File: src/rtl/fifo_rd_ctrl_if.sv
// FIFO read-port and output-stream signal bundle for fifo_rd_ctrl.
// master = the read controller, slave = the FIFO plus downstream consumer.
interface fifo_rd_ctrl_if #(
  parameter int WIDTH = 8
);
  logic             rd_en;
  logic [WIDTH-1:0] rdata;
  logic             empty;
  logic             underflow;
  logic             m_valid;
  logic [WIDTH-1:0] m_data;
  logic             m_ready;

  modport master (
    output rd_en, m_valid, m_data,
    input  rdata, empty, underflow, m_ready
  );

  modport slave (
    input  rd_en, m_valid, m_data,
    output rdata, empty, underflow, m_ready
  );
endinterface

File: src/rtl/fifo_rd_ctrl.sv
// Drains len words from a FIFO read port onto a valid/ready stream via a 2-entry prefetch buffer.
// Optional consecutive-empty timeout is enabled by defining FIFO_RD_TIMEOUT_EN.
module fifo_rd_ctrl #(
  parameter int WIDTH     = 8,
  parameter int LEN_WIDTH = 8,
  parameter int TIMEOUT   = 255
) (
  input  logic                 r_clk,
  input  logic                 rst,
  input  logic                 start,
  input  logic [LEN_WIDTH-1:0] len,
  output logic                 busy,
  output logic                 done,
  output logic                 err_underflow,
  output logic                 timeout,
  fifo_rd_ctrl_if.master       bus
);

  typedef enum logic [1:0] {
    IDLE  = 2'd0,
    RUN   = 2'd1,
    DRAIN = 2'd2
  } state_t;

  localparam logic [LEN_WIDTH-1:0] LEN_ZERO = {LEN_WIDTH{1'b0}};
  localparam logic [LEN_WIDTH-1:0] LEN_ONE  = {{(LEN_WIDTH-1){1'b0}}, 1'b1};

  state_t               state_r;
  state_t               state_s;
  logic [LEN_WIDTH-1:0] remaining_r;
  logic [1:0]           occ_r;
  logic                 inflight_r;
  logic [WIDTH-1:0]     buf0_r;
  logic [WIDTH-1:0]     buf1_r;
  logic                 done_r;
  logic                 err_r;
  logic                 pop_s;
  logic                 rd_en_s;
  logic                 to_hit_s;
  logic                 accept_s;

  // Read issue: never let buffered + in-flight words exceed the two buffer slots.
  always_comb begin
    pop_s    = (occ_r != 2'd0) && bus.m_ready;
    accept_s = (state_r == IDLE) && start;
    rd_en_s  = (state_r == RUN) && !bus.empty && (remaining_r != LEN_ZERO) &&
               (({1'b0, occ_r} + {2'b00, inflight_r}) < (3'd2 + {2'b00, pop_s}));
  end

`ifdef FIFO_RD_TIMEOUT_EN
  localparam int TO_W = $clog2(TIMEOUT + 1);
  localparam logic [TO_W-1:0] TO_LAST = TO_W'(TIMEOUT - 1);
  localparam logic [TO_W-1:0] TO_ONE  = TO_W'(1);

  logic [TO_W-1:0] to_cnt_r;
  logic            timeout_r;

  // Timeout fires on the TIMEOUT-th consecutive empty cycle while reads are still owed.
  always_comb begin
    to_hit_s = (state_r == RUN) && (remaining_r != LEN_ZERO) && bus.empty &&
               (to_cnt_r == TO_LAST);
  end

  // Consecutive-empty counter and sticky timeout flag.
  always_ff @(posedge r_clk or negedge rst) begin
    if (!rst) begin
      to_cnt_r  <= {TO_W{1'b0}};
      timeout_r <= 1'b0;
    end else begin
      if (accept_s) begin
        timeout_r <= 1'b0;
      end else if (to_hit_s) begin
        timeout_r <= 1'b1;
      end
      if ((state_r == RUN) && (remaining_r != LEN_ZERO) && bus.empty && !to_hit_s) begin
        to_cnt_r <= to_cnt_r + TO_ONE;
      end else begin
        to_cnt_r <= {TO_W{1'b0}};
      end
    end
  end

  assign timeout = timeout_r;
`else
  // Without the timeout feature RUN simply waits on empty.
  always_comb begin
    to_hit_s = 1'b0;
  end

  assign timeout = 1'b0;
`endif

  // Next-state logic.
  always_comb begin
    state_s = state_r;
    case (state_r)
      IDLE: begin
        if (start && (len != LEN_ZERO)) state_s = RUN;
        else                            state_s = IDLE;
      end
      RUN: begin
        if (to_hit_s || (rd_en_s && (remaining_r == LEN_ONE))) state_s = DRAIN;
        else                                                     state_s = RUN;
      end
      DRAIN: begin
        if (!inflight_r && (occ_r == 2'd0)) state_s = IDLE;
        else                                state_s = DRAIN;
      end
      default: state_s = IDLE;
    endcase
  end

  // State, remaining count, in-flight flag, done pulse and sticky underflow error.
  always_ff @(posedge r_clk or negedge rst) begin
    if (!rst) begin
      state_r     <= IDLE;
      remaining_r <= LEN_ZERO;
      inflight_r  <= 1'b0;
      done_r      <= 1'b0;
      err_r       <= 1'b0;
    end else begin
      state_r    <= state_s;
      inflight_r <= rd_en_s;
      done_r     <= (accept_s && (len == LEN_ZERO)) ||
                    ((state_r == DRAIN) && (state_s == IDLE));
      if (accept_s) begin
        remaining_r <= len;
      end else if (to_hit_s) begin
        remaining_r <= LEN_ZERO;
      end else if (rd_en_s) begin
        remaining_r <= remaining_r - LEN_ONE;
      end
      if (accept_s) begin
        err_r <= 1'b0;
      end else if ((state_r != IDLE) && bus.underflow) begin
        err_r <= 1'b1;
      end
    end
  end

  // Prefetch buffer: buf0 is always the head; a capture lands behind whatever survives the pop.
  always_ff @(posedge r_clk or negedge rst) begin
    if (!rst) begin
      occ_r  <= 2'd0;
      buf0_r <= {WIDTH{1'b0}};
      buf1_r <= {WIDTH{1'b0}};
    end else begin
      case ({inflight_r, pop_s})
        2'b10: begin
          if (occ_r == 2'd0) buf0_r <= bus.rdata;
          else               buf1_r <= bus.rdata;
          occ_r <= occ_r + 2'd1;
        end
        2'b01: begin
          buf0_r <= buf1_r;
          occ_r  <= occ_r - 2'd1;
        end
        2'b11: begin
          if (occ_r == 2'd1) begin
            buf0_r <= bus.rdata;
          end else begin
            buf0_r <= buf1_r;
            buf1_r <= bus.rdata;
          end
        end
        default: begin
          occ_r <= occ_r;
        end
      endcase
    end
  end

  assign busy          = (state_r != IDLE);
  assign done          = done_r;
  assign err_underflow = err_r;
  assign bus.rd_en     = rd_en_s;
  assign bus.m_valid   = (occ_r != 2'd0);
  assign bus.m_data    = buf0_r;

endmodule

File: src/flat_wrapper.sv
// flat-port wrapper written by rule: the top's interface ports become plain ports
module fifo_rd_ctrl_flat 
#(
  parameter int WIDTH     = 8,
  parameter int LEN_WIDTH = 8,
  parameter int TIMEOUT   = 255
)
  (r_clk, rst, start, len, busy, done, err_underflow, timeout, bus_rd_en, bus_m_valid, bus_m_data, bus_rdata, bus_empty, bus_underflow, bus_m_ready);
  fifo_rd_ctrl_if #(.WIDTH(WIDTH)) bus_i ();
  input  logic r_clk;
  input  logic rst;
  input  logic start;
  input  logic [LEN_WIDTH-1:0] len;
  output logic busy;
  output logic done;
  output logic err_underflow;
  output logic timeout;
  output wire logic [$bits(bus_i.rd_en)-1:0] bus_rd_en;
  output wire logic [$bits(bus_i.m_valid)-1:0] bus_m_valid;
  output wire logic [$bits(bus_i.m_data)-1:0] bus_m_data;
  input wire logic [$bits(bus_i.rdata)-1:0] bus_rdata;
  input wire logic [$bits(bus_i.empty)-1:0] bus_empty;
  input wire logic [$bits(bus_i.underflow)-1:0] bus_underflow;
  input wire logic [$bits(bus_i.m_ready)-1:0] bus_m_ready;
  assign bus_rd_en = bus_i.rd_en;
  assign bus_m_valid = bus_i.m_valid;
  assign bus_m_data = bus_i.m_data;
  assign bus_i.rdata = bus_rdata;
  assign bus_i.empty = bus_empty;
  assign bus_i.underflow = bus_underflow;
  assign bus_i.m_ready = bus_m_ready;
  fifo_rd_ctrl #(.WIDTH(WIDTH), .LEN_WIDTH(LEN_WIDTH), .TIMEOUT(TIMEOUT)) u_core (.r_clk(r_clk), .rst(rst), .start(start), .len(len), .busy(busy), .done(done), .err_underflow(err_underflow), .timeout(timeout), .bus(bus_i));
endmodule
File: config.mk
export PLATFORM = asap7
export DESIGN_NAME = fifo_rd_ctrl_flat
export DESIGN_NICKNAME = d
export VERILOG_FILES = /design/src/rtl/fifo_rd_ctrl_if.sv /design/src/rtl/fifo_rd_ctrl.sv /design/src/flat_wrapper.sv
export SDC_FILE = /design/constraint.sdc
export NUM_CORES = 1
export LEC_CHECK = 0
export BUFFER_PORTS_ARGS = -buffer_cell BUFx2_ASAP7_75t_R
export CORE_MARGIN = 1
export CORE_UTILIZATION = 62
export CORNER = BC
export CTS_BUF_LIST = BUFx4_ASAP7_75t_R
export DETAILED_ROUTE_END_ITERATION = 7
export HOLD_SLACK_MARGIN = 2.0
export PLACE_DENSITY = 0.92
export SYNTH_ARGS = -nofsm -noshare
export SYNTH_HDL_FRONTEND = slang
export SYNTH_SLANG_ARGS = --single-unit
export TNS_END_PERCENT = 5
File: constraint.sdc
# times in ps, capacitances in fF
create_clock -name r_clk -period 315 [get_ports r_clk]
set_clock_uncertainty 5 [all_clocks]
set_input_delay 15.75 -clock r_clk [delete_from_list [all_inputs] [get_ports r_clk]]
set_output_delay 15.75 -clock r_clk [all_outputs]
set_load 1 [all_outputs]
[Word level (Yosys, flattened, before mapping)]
Cells that the tools add are included.
Storage, ports and cells
  bits in registers: 31
  bits of input ports: 22
  output and inout port bits: 14
Operators by class
  add/subtract/negate cells: 5
  $lt $le $gt $ge: 1
  equal/unequal tests: 10
  mux-type cells: 15
  reduce and logical (&&, ||, !) cells: 29
Operators by type and width (count)
  $mux 8: 6
  $pmux 8 s3: 1
  $pmux 8 s2: 1
  $reduce_bool 8->1: 2
  $reduce_bool 2->1: 6
  $logic_and 1x1->1: 11
  $eq 8x1->1 const B: 1
  $logic_not 8->1: 1
  $sub 8x1->8 const B: 1
  $eq 2x1->1 const B: 3
  $eq 2x2->1 const B: 3
  $logic_not 2->1: 3
  $pmux 2 s3: 1
  $mux 2: 2
  $ne 2x2->1 const B: 2
  $pmux 2 s2: 1
  $add 2x1->3: 1
  $add 2x1->3 const A: 1
  $lt 3x3->1: 1
  $mux 1: 3
  $reduce_and 3->1: 1
  $reduce_bool 3->1: 1
  $add 2x1->2 const B: 1
  $logic_not 1->1: 2
  4 further kinds: 4

[Logic depth before layout (Yosys ltp)]
Gate-level depths: netlist of run 1.
  depth after elaboration: 11
  depth in mapped cells: 7
  depth with buffers taken out: 5

[Least setup slack after synthesis of run 1]
OpenSTA, ideal clock, no wires.
  kind: reg2reg
  start: register u_core.inflight_r
  end: register u_core.remaining_r[4]
  setup time: 5.7 ps
  arrival time: 185.2 ps
  data required time: 304.3 ps
  setup slack: 119.1 ps
  stages on the path, launching flop included: 7
  buffers on the path: 1
  period minus slack after synthesis: 195.9 ps
  cells stage by stage: DFFASRHQNx1 > OA21x2 > OR2x2 > OA211x2 > BUFx6f > AO32x1 > AO221x2
Between the ends
  word-level cells in the longest chain between the ends: 4
Ends and longest elaborated chain
  from (decl): line fifo_rd_ctrl.sv:32  | logic inflight_r;
  from (signal assigned): line fifo_rd_ctrl.sv:123  | inflight_r <= rd_en_s;
  $add 2x1->3: line fifo_rd_ctrl.sv:47  | (({1'b0, occ_r} + {2'b00, inflight_r}) < (3'd2 + {2'b00, pop_s}));
  $lt 3x3->1: line fifo_rd_ctrl.sv:47
  $logic_and 1x1->1: line fifo_rd_ctrl.sv:46  | rd_en_s = (state_r == RUN) && !bus.empty && (remaining_r != LEN_ZERO) &&
  net bus_rd_en: line flat_wrapper.sv:18  | output wire logic [$bits(bus_i.rd_en)-1:0] bus_rd_en;
  $reduce_bool 2->1 (no line)
  to (signal assigned): line fifo_rd_ctrl.sv:127  | remaining_r <= len;
  to (signal assigned): line fifo_rd_ctrl.sv:131  | remaining_r <= remaining_r - LEN_ONE;
  to (decl): line fifo_rd_ctrl.sv:30  | logic [LEN_WIDTH-1:0] remaining_r;
The timed path passes the listed nets, and every way through them passes these cells.
A chain may end at the register's enable or synchronous reset.

[Worst setup path in the final report of run 1]
  start: register u_core.inflight_r
  end: output bus_rd_en
Between the ends
  word-level cells in the longest chain between the ends: 3
Ends and longest elaborated chain (line)
  $add 2x1->3: fifo_rd_ctrl.sv:47
  $lt 3x3->1: fifo_rd_ctrl.sv:47
  $logic_and 1x1->1: fifo_rd_ctrl.sv:46
  to (decl): flat_wrapper.sv:18
No other way between the ends.

==> results.py, run 1 <==
metrics = {
    "timing": {
        "setup_tns_ps": 0,
        "grt_setup_unrepaired": "false",
        "timing.fmax_ghz": 4.46,
        "number_of_hold_violations_in_the_final_report": 0,
        "timing_worst_slew_pin_value_ps": 102,
        "timing.max_slew.rel_slack": 0.680,
        "timing_max_transition_violations_final": 0,
        "setup_violations": 0,
        "post-route-worst-setup-slack_ps": 90.6,
        "timing.final.crit_period_ps": 224,
        "post-route-period-util": 0.712,
    },
    "finish": {
        "fill_cells": 171,
        "layout-drive-gt1-share": 0.384,
        "syn_to_final_growth_pct": 29.6,
        "design.final.nets": 292,
        "utilization": 0.821,
        "antennaDiodeCount": 0,
        "final-seq-area_um2": 11.8,
        "multi_input_area_um2": 10.7,
    },
    "grt": {
        "global_route.overflow_total": 0,
        "grt_first_pass_wirelength_um": 784,
        "gr-usage-all-layers": 0.0897,
        "grt_pass1_vias": 1842,
        "grt_start_max_net_pins": 32,
    },
    "setup_path": {
        "worst_r2r_path_depth": 5,
        "worst_path_largest_cell_delay_ps": 58,
        "rr_startpoint": "u_core.inflight_r",
        "rrSetupSlack_ps": 112,
        "timing.rr.end": "u_core.remaining_r[4]",
        "path_cells": "OA21x2 -> OR2x2 -> OA211x2 -> BUFx2",
        "nature_of_the_critical_path_startpoint": "register",
        "cp_max_stage_cell": "DFFASRHQNx1",
        "worst_ep_arrival_time_ps": 204,
        "worstSetupEndpointType": "output port",
        "worst_ep_required_time_ps": 294,
        "crit_path_max_fanout": 9,
        "timing_worst_setup_path_type": "register to output port",
    },
    "routing": {
        "firstDrtPassIters": 3,
        "wirelength_um": 470,
        "drc": 0,
        "ant_nets": 0,
        "post_detailed_route_wirelength_per_cell_um": 1.48,
        "detailroute.via_count": 1929,
        "drt_iter0_markers": 66,
        "dr_vias_cell": 6.09,
    },
    "yosys": {
        "synth.cell_area_um2": 24.6,
        "synth.top_cells.by_count": "DFFASRHQNx1 (31), INVx1 (30), AO21x1 (22), NOR2x1 (11), NAND2x1 (9)",
        "yosys.area.top_type": "DFFASRHQNx1",
        "synthesis_stage_register_bit_count": 31,
        "synth_cells": 176,
        "postSynthAreaPerCell_um2": 0.140,
        "synth.yosys.seq_area_share": 0.477,
        "synthesis.yosys.warnings": 1,
        "ys_async_sr_fraction": 1.00,
        "count_of_cell_types_in_the_netlist": 27,
        "post-synth-top-area-fraction": 0.477,
        "main_synth_ff_type": "DFFASRHQNx1",
        "synth.most_common_cell": "DFFASRHQNx1",
        "post_synth_main_area_contributors": "DFFASRHQNx1 (48%), AO21x1 (7.8%), INVx1 (5.3%)",
    },
    "die": {
        "placement_rows": 23,
        "chipWidth_um": 8.30,
        "floorplan_core_area_um2": 38.9,
        "initial_core_utilization": 0.633,
        "io_pins": 36,
        "floorplan.die.height_um": 8.30,
        "die-area_um2": 69.0,
    },
    "placement": {
        "hpwl_um": 320,
        "placement.io_buffers": 34,
        "pre_cts_slack_ps": 115,
        "gpl.final_weighted_congestion": 0.505,
    },
    "hold_path": {
        "tightest_hold_check_type": "primary input to register",
        "whs_path_depth": 3,
        "timing.hold.worst.start": "len[3]",
        "min_to": "u_core.remaining_r[3]",
    },
    "clock_network": {
        "postCtsHoldBufs": 31,
        "clock_sinks": 31,
        "insertion_delay_to_the_later_sink_of_the_worst_skew_pair_ps": 41,
        "clock-root-buffer": "BUFx4",
        "cts_max_path_buffers": 2,
        "clk_transition_reported_paths_ps": 15,
        "numCtsBuffers": 5,
        "post-cts-setup-buffer-count": 0,
        "resize_count_post_cts": 0,
        "clock_tree.htree_level_count": 2,
        "tritoncts_clock_tree": "done",
    },
    "power": {
        "power_per_cell_area_nw_per_um2": 24500,
        "ir_worst_vdd_mv": 8.80,
        "total_leakage_power_uw": 0.0146,
    },
    "flow_run": {
        "cap_violations": 0,
    },
    "outcome": {
        "run_status": "finished, final reports clean",
    },
}
## cell usage in the layout, fill, tap and decap left out
master       Yosys  layout
BUFx2            5      65
DFFASRHQNx1     31      31
TIEHIx1          1      31
INVx1           30      30
AO21x1          22      22
NOR2x1          11      11
NAND2x1          9       9
OA211x2          8       8
AND2x2           6       6
OAI22x1          6       6
OA21x2           5       5
OR2x2            5       5
BUFx4            0       5
OR4x1            4       4
AND3x1           4       4
OR3x1            4       4
AOI21x1          4       4
AND4x1           3       3
OR5x1            3       3
XNOR2x2          3       3
AND4x2           2       2
AO32x1           2       2
INVx2            0       2
AO21x2           1       1
OAI21x1          1       1
AOI211x1         1       1
AO221x2          1       1
TIELOx1          1       1
INVx3            0       1
## power breakdown
group / internal [uW] / switching (uW) / total [uW]
clock network: 41.6 / 53.4 / 95.0
logic: 196 / 175 / 372
registers: 245 / 71.1 / 316
## cell families (layout without fill, tap and decap cells)
| group | count (synthesis) | in the layout | synth area share |
|---|---|---|---|
| compound gates | 51 | 51 | 0.223 |
| xor+xnor | 3 | 3 | 0.0195 |
| buf+inv | 38 | 103 | 0.0858 |
| flops | 31 | 31 | 0.477 |
| other cells | 2 | 32 | 0.00355 |
| simple gates | 51 | 51 | 0.191 |
## through the flow
step | instance area, um^2 | hold WS (ps) | std cells | total power [uW]
floorplan | 26.0 | -6.15 | 206 | 624
global placement | 29.0 | 24.7 | 278 | 673
detailed placement | 29.0 | 25.6 | 278 | 679
CTS | 31.9 | 2.38 | 317 | 780
global route | 31.9 | 2.64 | 317 | 807
finish | 31.9 | 3.61 | 317 | 783
## state kept, by name, indices dropped and copies added, names as in the netlist
name	count
u_core.remaining_r	8
u_core.bus.m_data	8
u_core.occ_r	2
u_core.inflight_r	1
u_core.done	1
u_core.buf1_r	8
u_core.state_r	2
u_core.err_underflow	1
## final cells by class
cell class | instances | area share
Tie cell | 32 | 0.0438
Tap cell | 46 | 0.0420
Timing Repair Buffer | 65 | 0.148
Multi-Input combinational cell | 105 | 0.335
Inverter | 30 | 0.0411
Clock inverter | 3 | 0.00594
Clock buffer | 5 | 0.0160
Sequential cell | 31 | 0.368
## worst max-delay path, delay by kind of cell, from the launching register on
family / cells / cell delay, ps
AOI/OAI and AO/OA: 2 / 64
DFF: 1 / 58
and+or+nand+nor: 1 / 21
buffers and inverters: 1 / 19
## metal layers
layer  wire length, um  vias up  track usage
M1                   -      750            -
M2                 150     1019        0.186
M3                 241      132        0.184
M4                  52       28       0.0305
M5                  26        0       0.0404
M6                   0        0            0
M7                   0        -            0
## worst max-delay path by stage
stage / from / depth (start not counted) / to / slack, ps
floorplan: u_core.inflight_r / 6 / u_core.remaining_r[4] / 119
global placement: u_core.inflight_r / 5 / u_core.remaining_r[4] / 117
detailed placement: u_core.inflight_r / 5 / u_core.remaining_r[4] / 115
CTS: u_core.inflight_r / 4 / bus_rd_en / 92
global route: u_core.inflight_r / 4 / bus_rd_en / 88
finish: u_core.inflight_r / 4 / bus_rd_en / 91
(Power assumes the default switching activity.)
==> inputs of run 2 (changes only) <==
--- a/config.mk
+++ b/config.mk
@@ -7,12 +7,12 @@
 export LEC_CHECK = 0
 export BUFFER_PORTS_ARGS = -buffer_cell BUFx2_ASAP7_75t_R
 export CORE_MARGIN = 1
-export CORE_UTILIZATION = 62
+export CORE_UTILIZATION = 52
 export CORNER = BC
 export CTS_BUF_LIST = BUFx4_ASAP7_75t_R
 export DETAILED_ROUTE_END_ITERATION = 7
 export HOLD_SLACK_MARGIN = 2.0
-export PLACE_DENSITY = 0.92
+export PLACE_DENSITY = 0.82
 export SYNTH_ARGS = -nofsm -noshare
 export SYNTH_HDL_FRONTEND = slang
 export SYNTH_SLANG_ARGS = --single-unit
==> constraint.sdc (replaced) <==
# times in ps, capacitances in fF
create_clock -name r_clk -period 190 [get_ports r_clk]
set_clock_uncertainty 5 [all_clocks]
set_input_delay 9.5 -clock r_clk [delete_from_list [all_inputs] [get_ports r_clk]]
set_output_delay 9.5 -clock r_clk [all_outputs]
set_load 1 [all_outputs]
==> run 2 against run 1 <==
The flow now finishes with violations (negative setup slack). Routed wire length rose by 11%. First-iteration DRC count decreased by 33%. Core utilization fell by 5.1 points. Final cell count increased by 14%. Critical endpoint unchanged.
==> results.py, run 2 (synthesis gave the netlist of run 1 again) <==
metrics = {
    "routing": {
        "ant_nets": 0,
        "detailroute.via_count": 2108,
        "drc": 0,
        "wirelength_um": 523,
        "post_detailed_route_wirelength_per_cell_um": 1.45,
        "firstDrtPassIters": 3,
        "drt_iter0_markers": 44,
        "dr_vias_cell": 5.86,
    },
    "placement": {
        "hpwl_um": 341,
        "dp_cells": 297,
        "gpl.final_weighted_congestion": 0.525,
        "dpl-instance-area_um2": 30.4,
        "placement.io_buffers": 34,
        "pre_cts_slack_ps": 4.86,
    },
    "timing": {
        "timing.final.crit_period_ps": 193,
        "post-route-period-util": 1.01,
        "setup_tns_ps": -4.08,
        "post-route-worst-setup-slack_ps": -2.84,
        "timing.fmax_ghz": 5.19,
        "timing_worst_slew_pin_value_ps": 101,
        "setup_violations": 2,
        "grt_setup_unrepaired": "true",
        "timing.max_slew.rel_slack": 0.684,
        "number_of_hold_violations_in_the_final_report": 0,
        "timing_max_transition_violations_final": 0,
    },
    "clock_network": {
        "insertion_delay_to_the_later_sink_of_the_worst_skew_pair_ps": 41,
        "clock_tree.htree_level_count": 2,
        "numCtsBuffers": 5,
        "cts_max_path_buffers": 2,
        "tritoncts_clock_tree": "done",
        "clock_sinks": 31,
        "clock-root-buffer": "BUFx4",
        "clk_transition_reported_paths_ps": 16,
    },
    "die": {
        "die-area_um2": 78.9,
        "placement_rows": 25,
        "chipWidth_um": 8.88,
        "initial_core_utilization": 0.537,
        "floorplan.die.height_um": 8.88,
        "floorplan_core_area_um2": 45.9,
        "io_pins": 36,
    },
    "outcome": {
        "violations": "negative setup slack",
        "run_status": "complete, but fails checks",
    },
    "setup_path": {
        "worst_path_largest_cell_delay_ps": 46,
        "path_cells": "OA21x2 -> OR2x2 -> OA211x2 -> BUFx3",
        "worst-path-buf-inv": 1,
        "timing_worst_setup_path_type": "register to output port",
        "nature_of_the_critical_path_startpoint": "register",
        "worst-path-stages": 4,
        "cp_max_stage_cell": "DFFASRHQNx1",
        "worstSetupEndpointType": "output port",
        "worst_ep_arrival_time_ps": 178,
        "crit_path_max_fanout": 6,
        "worst_ep_required_time_ps": 176,
        "timing.critical_path.max_delay_family": "compound AO/OA/AOI/OAI gates",
        "rrSetupSlack_ps": -1,
        "worst_r2r_path_depth": 6,
    },
    "finish": {
        "syn_to_final_growth_pct": 43.6,
        "layout-drive-gt1-share": 0.465,
        "layout.cell_area.non_filler_um2": 35.4,
        "design.final.nets": 331,
        "final_cell_count_no_fill": 360,
        "most-common-layout-cells": "BUFx2 (83), DFFASRHQNx1 (31), TIEHIx1 (31)",
        "fill_cells": 223,
        "final_common_cell": "BUFx2",
        "antennaDiodeCount": 0,
    },
    "flow_run": {
        "cap_violations": 0,
    },
    "grt": {
        "gr-usage-all-layers": 0.0855,
        "grt_start_max_net_pins": 32,
        "grt_pass1_vias": 2090,
        "global_route.overflow_total": 0,
        "grt_first_pass_wirelength_um": 848,
    },
    "power": {
        "ir_worst_vdd_mv": 9.55,
        "power_per_cell_area_nw_per_um2": 41000,
        "total_leakage_power_uw": 0.0174,
    },
    "hold_path": {
        "tightest_hold_check_type": "primary input to async pin",
    },
}
==> run 2: area by class of cell <==
| class | instances | area, um^2 | area share |
|---|---|---|---|
| timing repair buffer | 104 | 8.00 | 0.226 |
| tap | 50 | 1.46 | 0.0412 |
| clock buffer | 5 | 0.510 | 0.0144 |
| inverter | 30 | 1.31 | 0.0371 |
| tie | 32 | 1.40 | 0.0396 |
| multi-input combinational | 105 | 10.7 | 0.304 |
| sequential | 31 | 11.8 | 0.332 |
| clock inverter | 3 | 0.190 | 0.00536 |
==> run 2: per-stage QoR <==
| step | hold slack [ps] | power (uW) | util |
|---|---|---|---|
| 2_1_floorplan | -12.4 | 1030 | - |
| 3_3_place_gp | 18.6 | 1180 | 0.662 |
| 3_5_place_dp | 18.7 | 1190 | 0.662 |
| 4_1_cts | 2.54 | 1440 | 0.769 |
| 5_1_grt | 3.12 | 1500 | 0.770 |
| 6_report | 1.14 | 1450 | 0.770 |
==> run 2: what timing repair did <==
| item | in CTS | in global routing |
|---|---|---|
| hold buffers | 50 | 0 |
| gates cloned | 0 | 0 |
| setup buffers | 5 | 0 |
| endpoints found under the hold margin | 57 | 0 |
| gates resized for setup | 2 | 1 |
| pin swaps | 4 | 5 |
| setup endpoints to repair | 1 | 6 |
==> run 2: report_power, final <==
part	total (uW)	switching [uW]	leakage [uW]	internal [uW]
Sequential	498	92.3	0.00363	406
Combinational	793	354	0.0132	439
Clock	160	91.0	0.000495	69.1
Total	1450	538	0.0174	914
==> run 2: worst register-to-register path, stage by stage, from the launching register on <==
cell and delay (ps):
DFFASRHQNx1 46, OA21x2 21, OR2x2 18, OA211x2 35, BUFx6f 17, OR3x1 20
OA211x2 25
==> run 2: routing by layer <==
metal  GRT usage  vias up  part of all wire  wire length (um)
M3         0.192      142              0.53               276
M7             0        -                 0                 0
M5        0.0305        0             0.042                22
M6             0        0                 0                 0
M4        0.0285       31             0.094                49
M1             -      828                 -                 -
M2         0.163     1107              0.33               174
==> run 2: final timing paths <==
check | from | endpoint
worst max-delay path | u_core.inflight_r | bus_rd_en
worst min register to register | u_core.bus.m_data[0] | u_core.bus.m_data[0]
min in group r_clk | len[6] | u_core.remaining_r[6]
worst min-delay path | rst | u_core.bus.m_data[5]
max in group asynchronous | rst | u_core.bus.m_data[2]
worst max register to register | u_core.inflight_r | u_core.remaining_r[0]
==> inputs of run 3 (changes only) <==
--- a/config.mk
+++ b/config.mk
@@ -5,14 +5,16 @@
 export SDC_FILE = /design/constraint.sdc
 export NUM_CORES = 1
 export LEC_CHECK = 0
+export ABC_AREA = 1
 export BUFFER_PORTS_ARGS = -buffer_cell BUFx2_ASAP7_75t_R
 export CORE_MARGIN = 1
-export CORE_UTILIZATION = 52
+export CORE_UTILIZATION = 53
 export CORNER = BC
 export CTS_BUF_LIST = BUFx4_ASAP7_75t_R
 export DETAILED_ROUTE_END_ITERATION = 7
 export HOLD_SLACK_MARGIN = 2.0
-export PLACE_DENSITY = 0.82
+export MAX_ROUTING_LAYER = M5
+export PLACE_DENSITY = 0.83
 export SYNTH_ARGS = -nofsm -noshare
 export SYNTH_HDL_FRONTEND = slang
 export SYNTH_SLANG_ARGS = --single-unit
==> run 3 against run 2 <==
The run still ends with negative setup slack unresolved. Power rose by 21%. Core utilization rose by 0.28 points. Flip-flop and latch count did not move. Non-clock buffer count rose by 1. Routed wire length rose by 3.6%. Sequential share of layout area fell by 3.3 points. Via count rose by 4.1%. Sequential power rose by 2%. Die area rose by 9.2%. Synthesized cell count rose by 16%. Hold slack improved by 0.94 ps. Final cell count rose by 9.2%. Critical endpoint unchanged. Largest cell class is now multi-input combinational cells.
==> results.py, run 3 <==
metrics = {
    "grt": {
        "global_route.overflow_total": 0,
        "grt_first_pass_wirelength_um": 893,
        "grt_start_max_net_pins": 32,
        "gr-usage-all-layers": 0.105,
        "grt_pass1_vias": 2054,
    },
    "routing": {
        "wirelength_um": 542,
        "drc": 0,
        "firstDrtPassIters": 2,
        "post_detailed_route_wirelength_per_cell_um": 1.38,
        "ant_nets": 0,
        "detailroute.via_count": 2194,
        "dr_vias_cell": 5.58,
        "drt_iter0_markers": 7,
    },
    "yosys": {
        "synth.most_common_cell": "NAND2x1",
        "post_synth_main_area_contributors": "DFFASRHQNx1 (42%), NAND2x1 (12%), OAI21x1 (8.7%)",
        "synth.top_cells.by_count": "NAND2x1 (38), DFFASRHQNx1 (31), INVx1 (28), OAI21x1 (21), NOR2x1 (14)",
        "synth.yosys.seq_area_share": 0.418,
        "yosys.area.top_type": "DFFASRHQNx1",
        "synth_cells": 205,
        "synth.cell_area_um2": 28.1,
        "synthesis_stage_register_bit_count": 31,
        "main_synth_ff_type": "DFFASRHQNx1",
        "count_of_cell_types_in_the_netlist": 29,
        "post-synth-top-area-fraction": 0.418,
        "synthesis.yosys.warnings": 1,
        "postSynthAreaPerCell_um2": 0.137,
        "ys_async_sr_fraction": 1.00,
    },
    "timing": {
        "setup_violations": 1,
        "post-route-worst-setup-slack_ps": -0.183,
        "setup_tns_ps": -0.183,
        "timing_max_transition_violations_final": 0,
        "timing.fmax_ghz": 5.26,
        "timing.final.crit_period_ps": 190,
        "number_of_hold_violations_in_the_final_report": 0,
        "post-route-period-util": 1.00,
        "grt_setup_unrepaired": "true",
        "timing_worst_slew_pin_value_ps": 105,
        "timing.max_slew.rel_slack": 0.672,
    },
    "finish": {
        "layout-drive-gt1-share": 0.449,
        "antennaDiodeCount": 0,
        "most-common-layout-cells": "BUFx2 (71), NAND2x1 (37), BUFx3 (33)",
        "design.final.nets": 363,
        "syn_to_final_growth_pct": 39.7,
        "final_cell_count_no_fill": 393,
        "utilization": 0.773,
        "final_common_cell": "BUFx2",
        "fill_cells": 251,
        "final-seq-area_um2": 11.8,
        "multi_input_area_um2": 14.2,
    },
    "setup_path": {
        "worst_ep_required_time_ps": 176,
        "nature_of_the_critical_path_startpoint": "register",
        "path_cells": "NAND2x2 -> NOR2x2 -> AOI21x1 -> BUFx3 -> NAND2x2 -> INVx2 -> BUFx3",
        "crit_path_max_fanout": 3,
        "worst_path_largest_cell_delay_ps": 52,
        "worst_ep_arrival_time_ps": 176,
        "worstSetupEndpointType": "output port",
        "cp_max_stage_cell": "DFFASRHQNx1",
        "timing.critical_path.max_delay_family": "flip-flops",
        "worst-path-buf-inv": 3,
        "timing_worst_setup_path_type": "register to output port",
    },
    "flow_run": {
        "cap_violations": 0,
    },
    "power": {
        "switchingPower_uw": 741,
        "swShare": 0.422,
        "pwr-share-seq": 0.289,
        "cell_internal_pwr_uw": 1010,
        "totalPowerFinal_uw": 1750,
        "total_leakage_power_uw": 0.0209,
        "power_per_cell_area_nw_per_um2": 44700,
        "ir_worst_vdd_mv": 9.11,
        "clkPwrFrac": 0.084,
        "pwr-share-comb": 0.627,
    },
    "clock_network": {
        "clock_sinks": 31,
        "clock_tree.htree_level_count": 2,
        "clock-root-buffer": "BUFx4",
        "numCtsBuffers": 5,
        "tritoncts_clock_tree": "done",
        "insertion_delay_to_the_later_sink_of_the_worst_skew_pair_ps": 40,
        "clk_transition_reported_paths_ps": 14,
        "cts_max_path_buffers": 2,
    },
    "placement": {
        "gpl.final_weighted_congestion": 0.580,
        "dp_cells": 336,
        "hpwl_um": 377,
        "pre_cts_slack_ps": 5.45,
        "placement.io_buffers": 34,
    },
    "hold_path": {
        "tightest_hold_check_type": "primary input to async pin",
    },
    "die": {
        "initial_core_utilization": 0.553,
        "chipWidth_um": 9.28,
        "placement_rows": 26,
        "io_pins": 36,
        "floorplan_core_area_um2": 50.8,
        "floorplan.die.height_um": 9.28,
        "die-area_um2": 86.2,
    },
    "outcome": {
        "violations": "negative setup slack",
        "run_status": "complete, but fails checks",
    },
}
## run 3: changes by cell type in the layout (fill, tap and decap cells not counted), sizes merged, moves of 5 or more
| cell | before | now |
|---|---|---|
| OA21 | 5 | 10 |
| OAI22 | 6 | 1 |
| OR2 | 5 | 0 |
| AND4 | 5 | 0 |
| AO21 | 23 | 12 |
| OAI21 | 1 | 21 |
| OA211 | 8 | 0 |
| NAND2 | 9 | 44 |
| NOR2 | 11 | 17 |
## run 3: power groups by stage
stage	combinational (uW)	clock [uW]	sequential, uW
finish	1100	148	507
floorplan	779	0	527
detailed placement	1000	0	513
global route	1150	157	513
global placement	996	0	511
CTS	1060	150	507
## run 3: logic make-up after synthesis
family,count (synthesis),share of synthesized area
AOI/OAI and AO/OA,54,0.212
and+or+nand+nor,75,0.262
other,2,0.00311
buffers and inverters,39,0.0814
DFF,31,0.418
xor gates and xnor gates,4,0.0228
## run 3: layout make-up
cell class / instances / share of cell area
clock buffers: 5 / 0.0130
clock inverters: 2 / 0.00297
inverters: 33 / 0.0408
multi-input cells: 133 / 0.361
flip-flops and latches: 31 / 0.299
well taps: 52 / 0.0386
tie cells: 32 / 0.0356
repair buffers: 105 / 0.209
## run 3: path summary, 6_finish.rpt
path                                       start               endpoint  slack [ps]  cells after the start
max reg2reg                    u_core.state_r[0]  u_core.remaining_r[2]           3                      6
min                                          rst  u_core.remaining_r[6]           2                      3
min in group r_clk                  bus_rdata[5]   u_core.bus.m_data[5]           3                      5
min reg2reg                u_core.remaining_r[7]  u_core.remaining_r[7]          34                      1
max in group asynchronous                    rst   u_core.bus.m_data[6]         154                      3
max                        u_core.remaining_r[1]              bus_rd_en        -0.2                      7
## run 3: repair_timing
action	in CTS	in global routing
gates resized for setup	4	2
endpoints found under the hold margin	59	0
pin swaps	4	7
cloned	0	0
hold buffers	38	0
setup buffers	6	7
endpoints found under the setup margin	1	12
## run 3: metrics by stage
stage               hold WS, ps  area [um^2]
floorplan                 -12.4         29.4
global placement           21.4         34.6
detailed placement         21.6         34.6
CTS                        2.01         38.6
global route               2.62         39.3
finish                     2.08         39.3
## run 3: worst register-to-register path, stage delays in order (launching register included)
cell and delay (ps):
DFFASRHQNx1 53, BUFx3 22, AND3x4 25, INVx3 17, OAI21x1 27, NAND2x1 22, OAI21x1 11
## run 3: layer usage
metal | wire length, um | global-route usage | vias to the layer above
M1 | - | - | 881
M2 | 190 | 0.168 | 1169
M3 | 283 | 0.166 | 117
M4 | 44 | 0.0241 | 27
M5 | 24 | 0.0340 | 0
M6 | 0 | - | 0
M7 | 0 | - | -
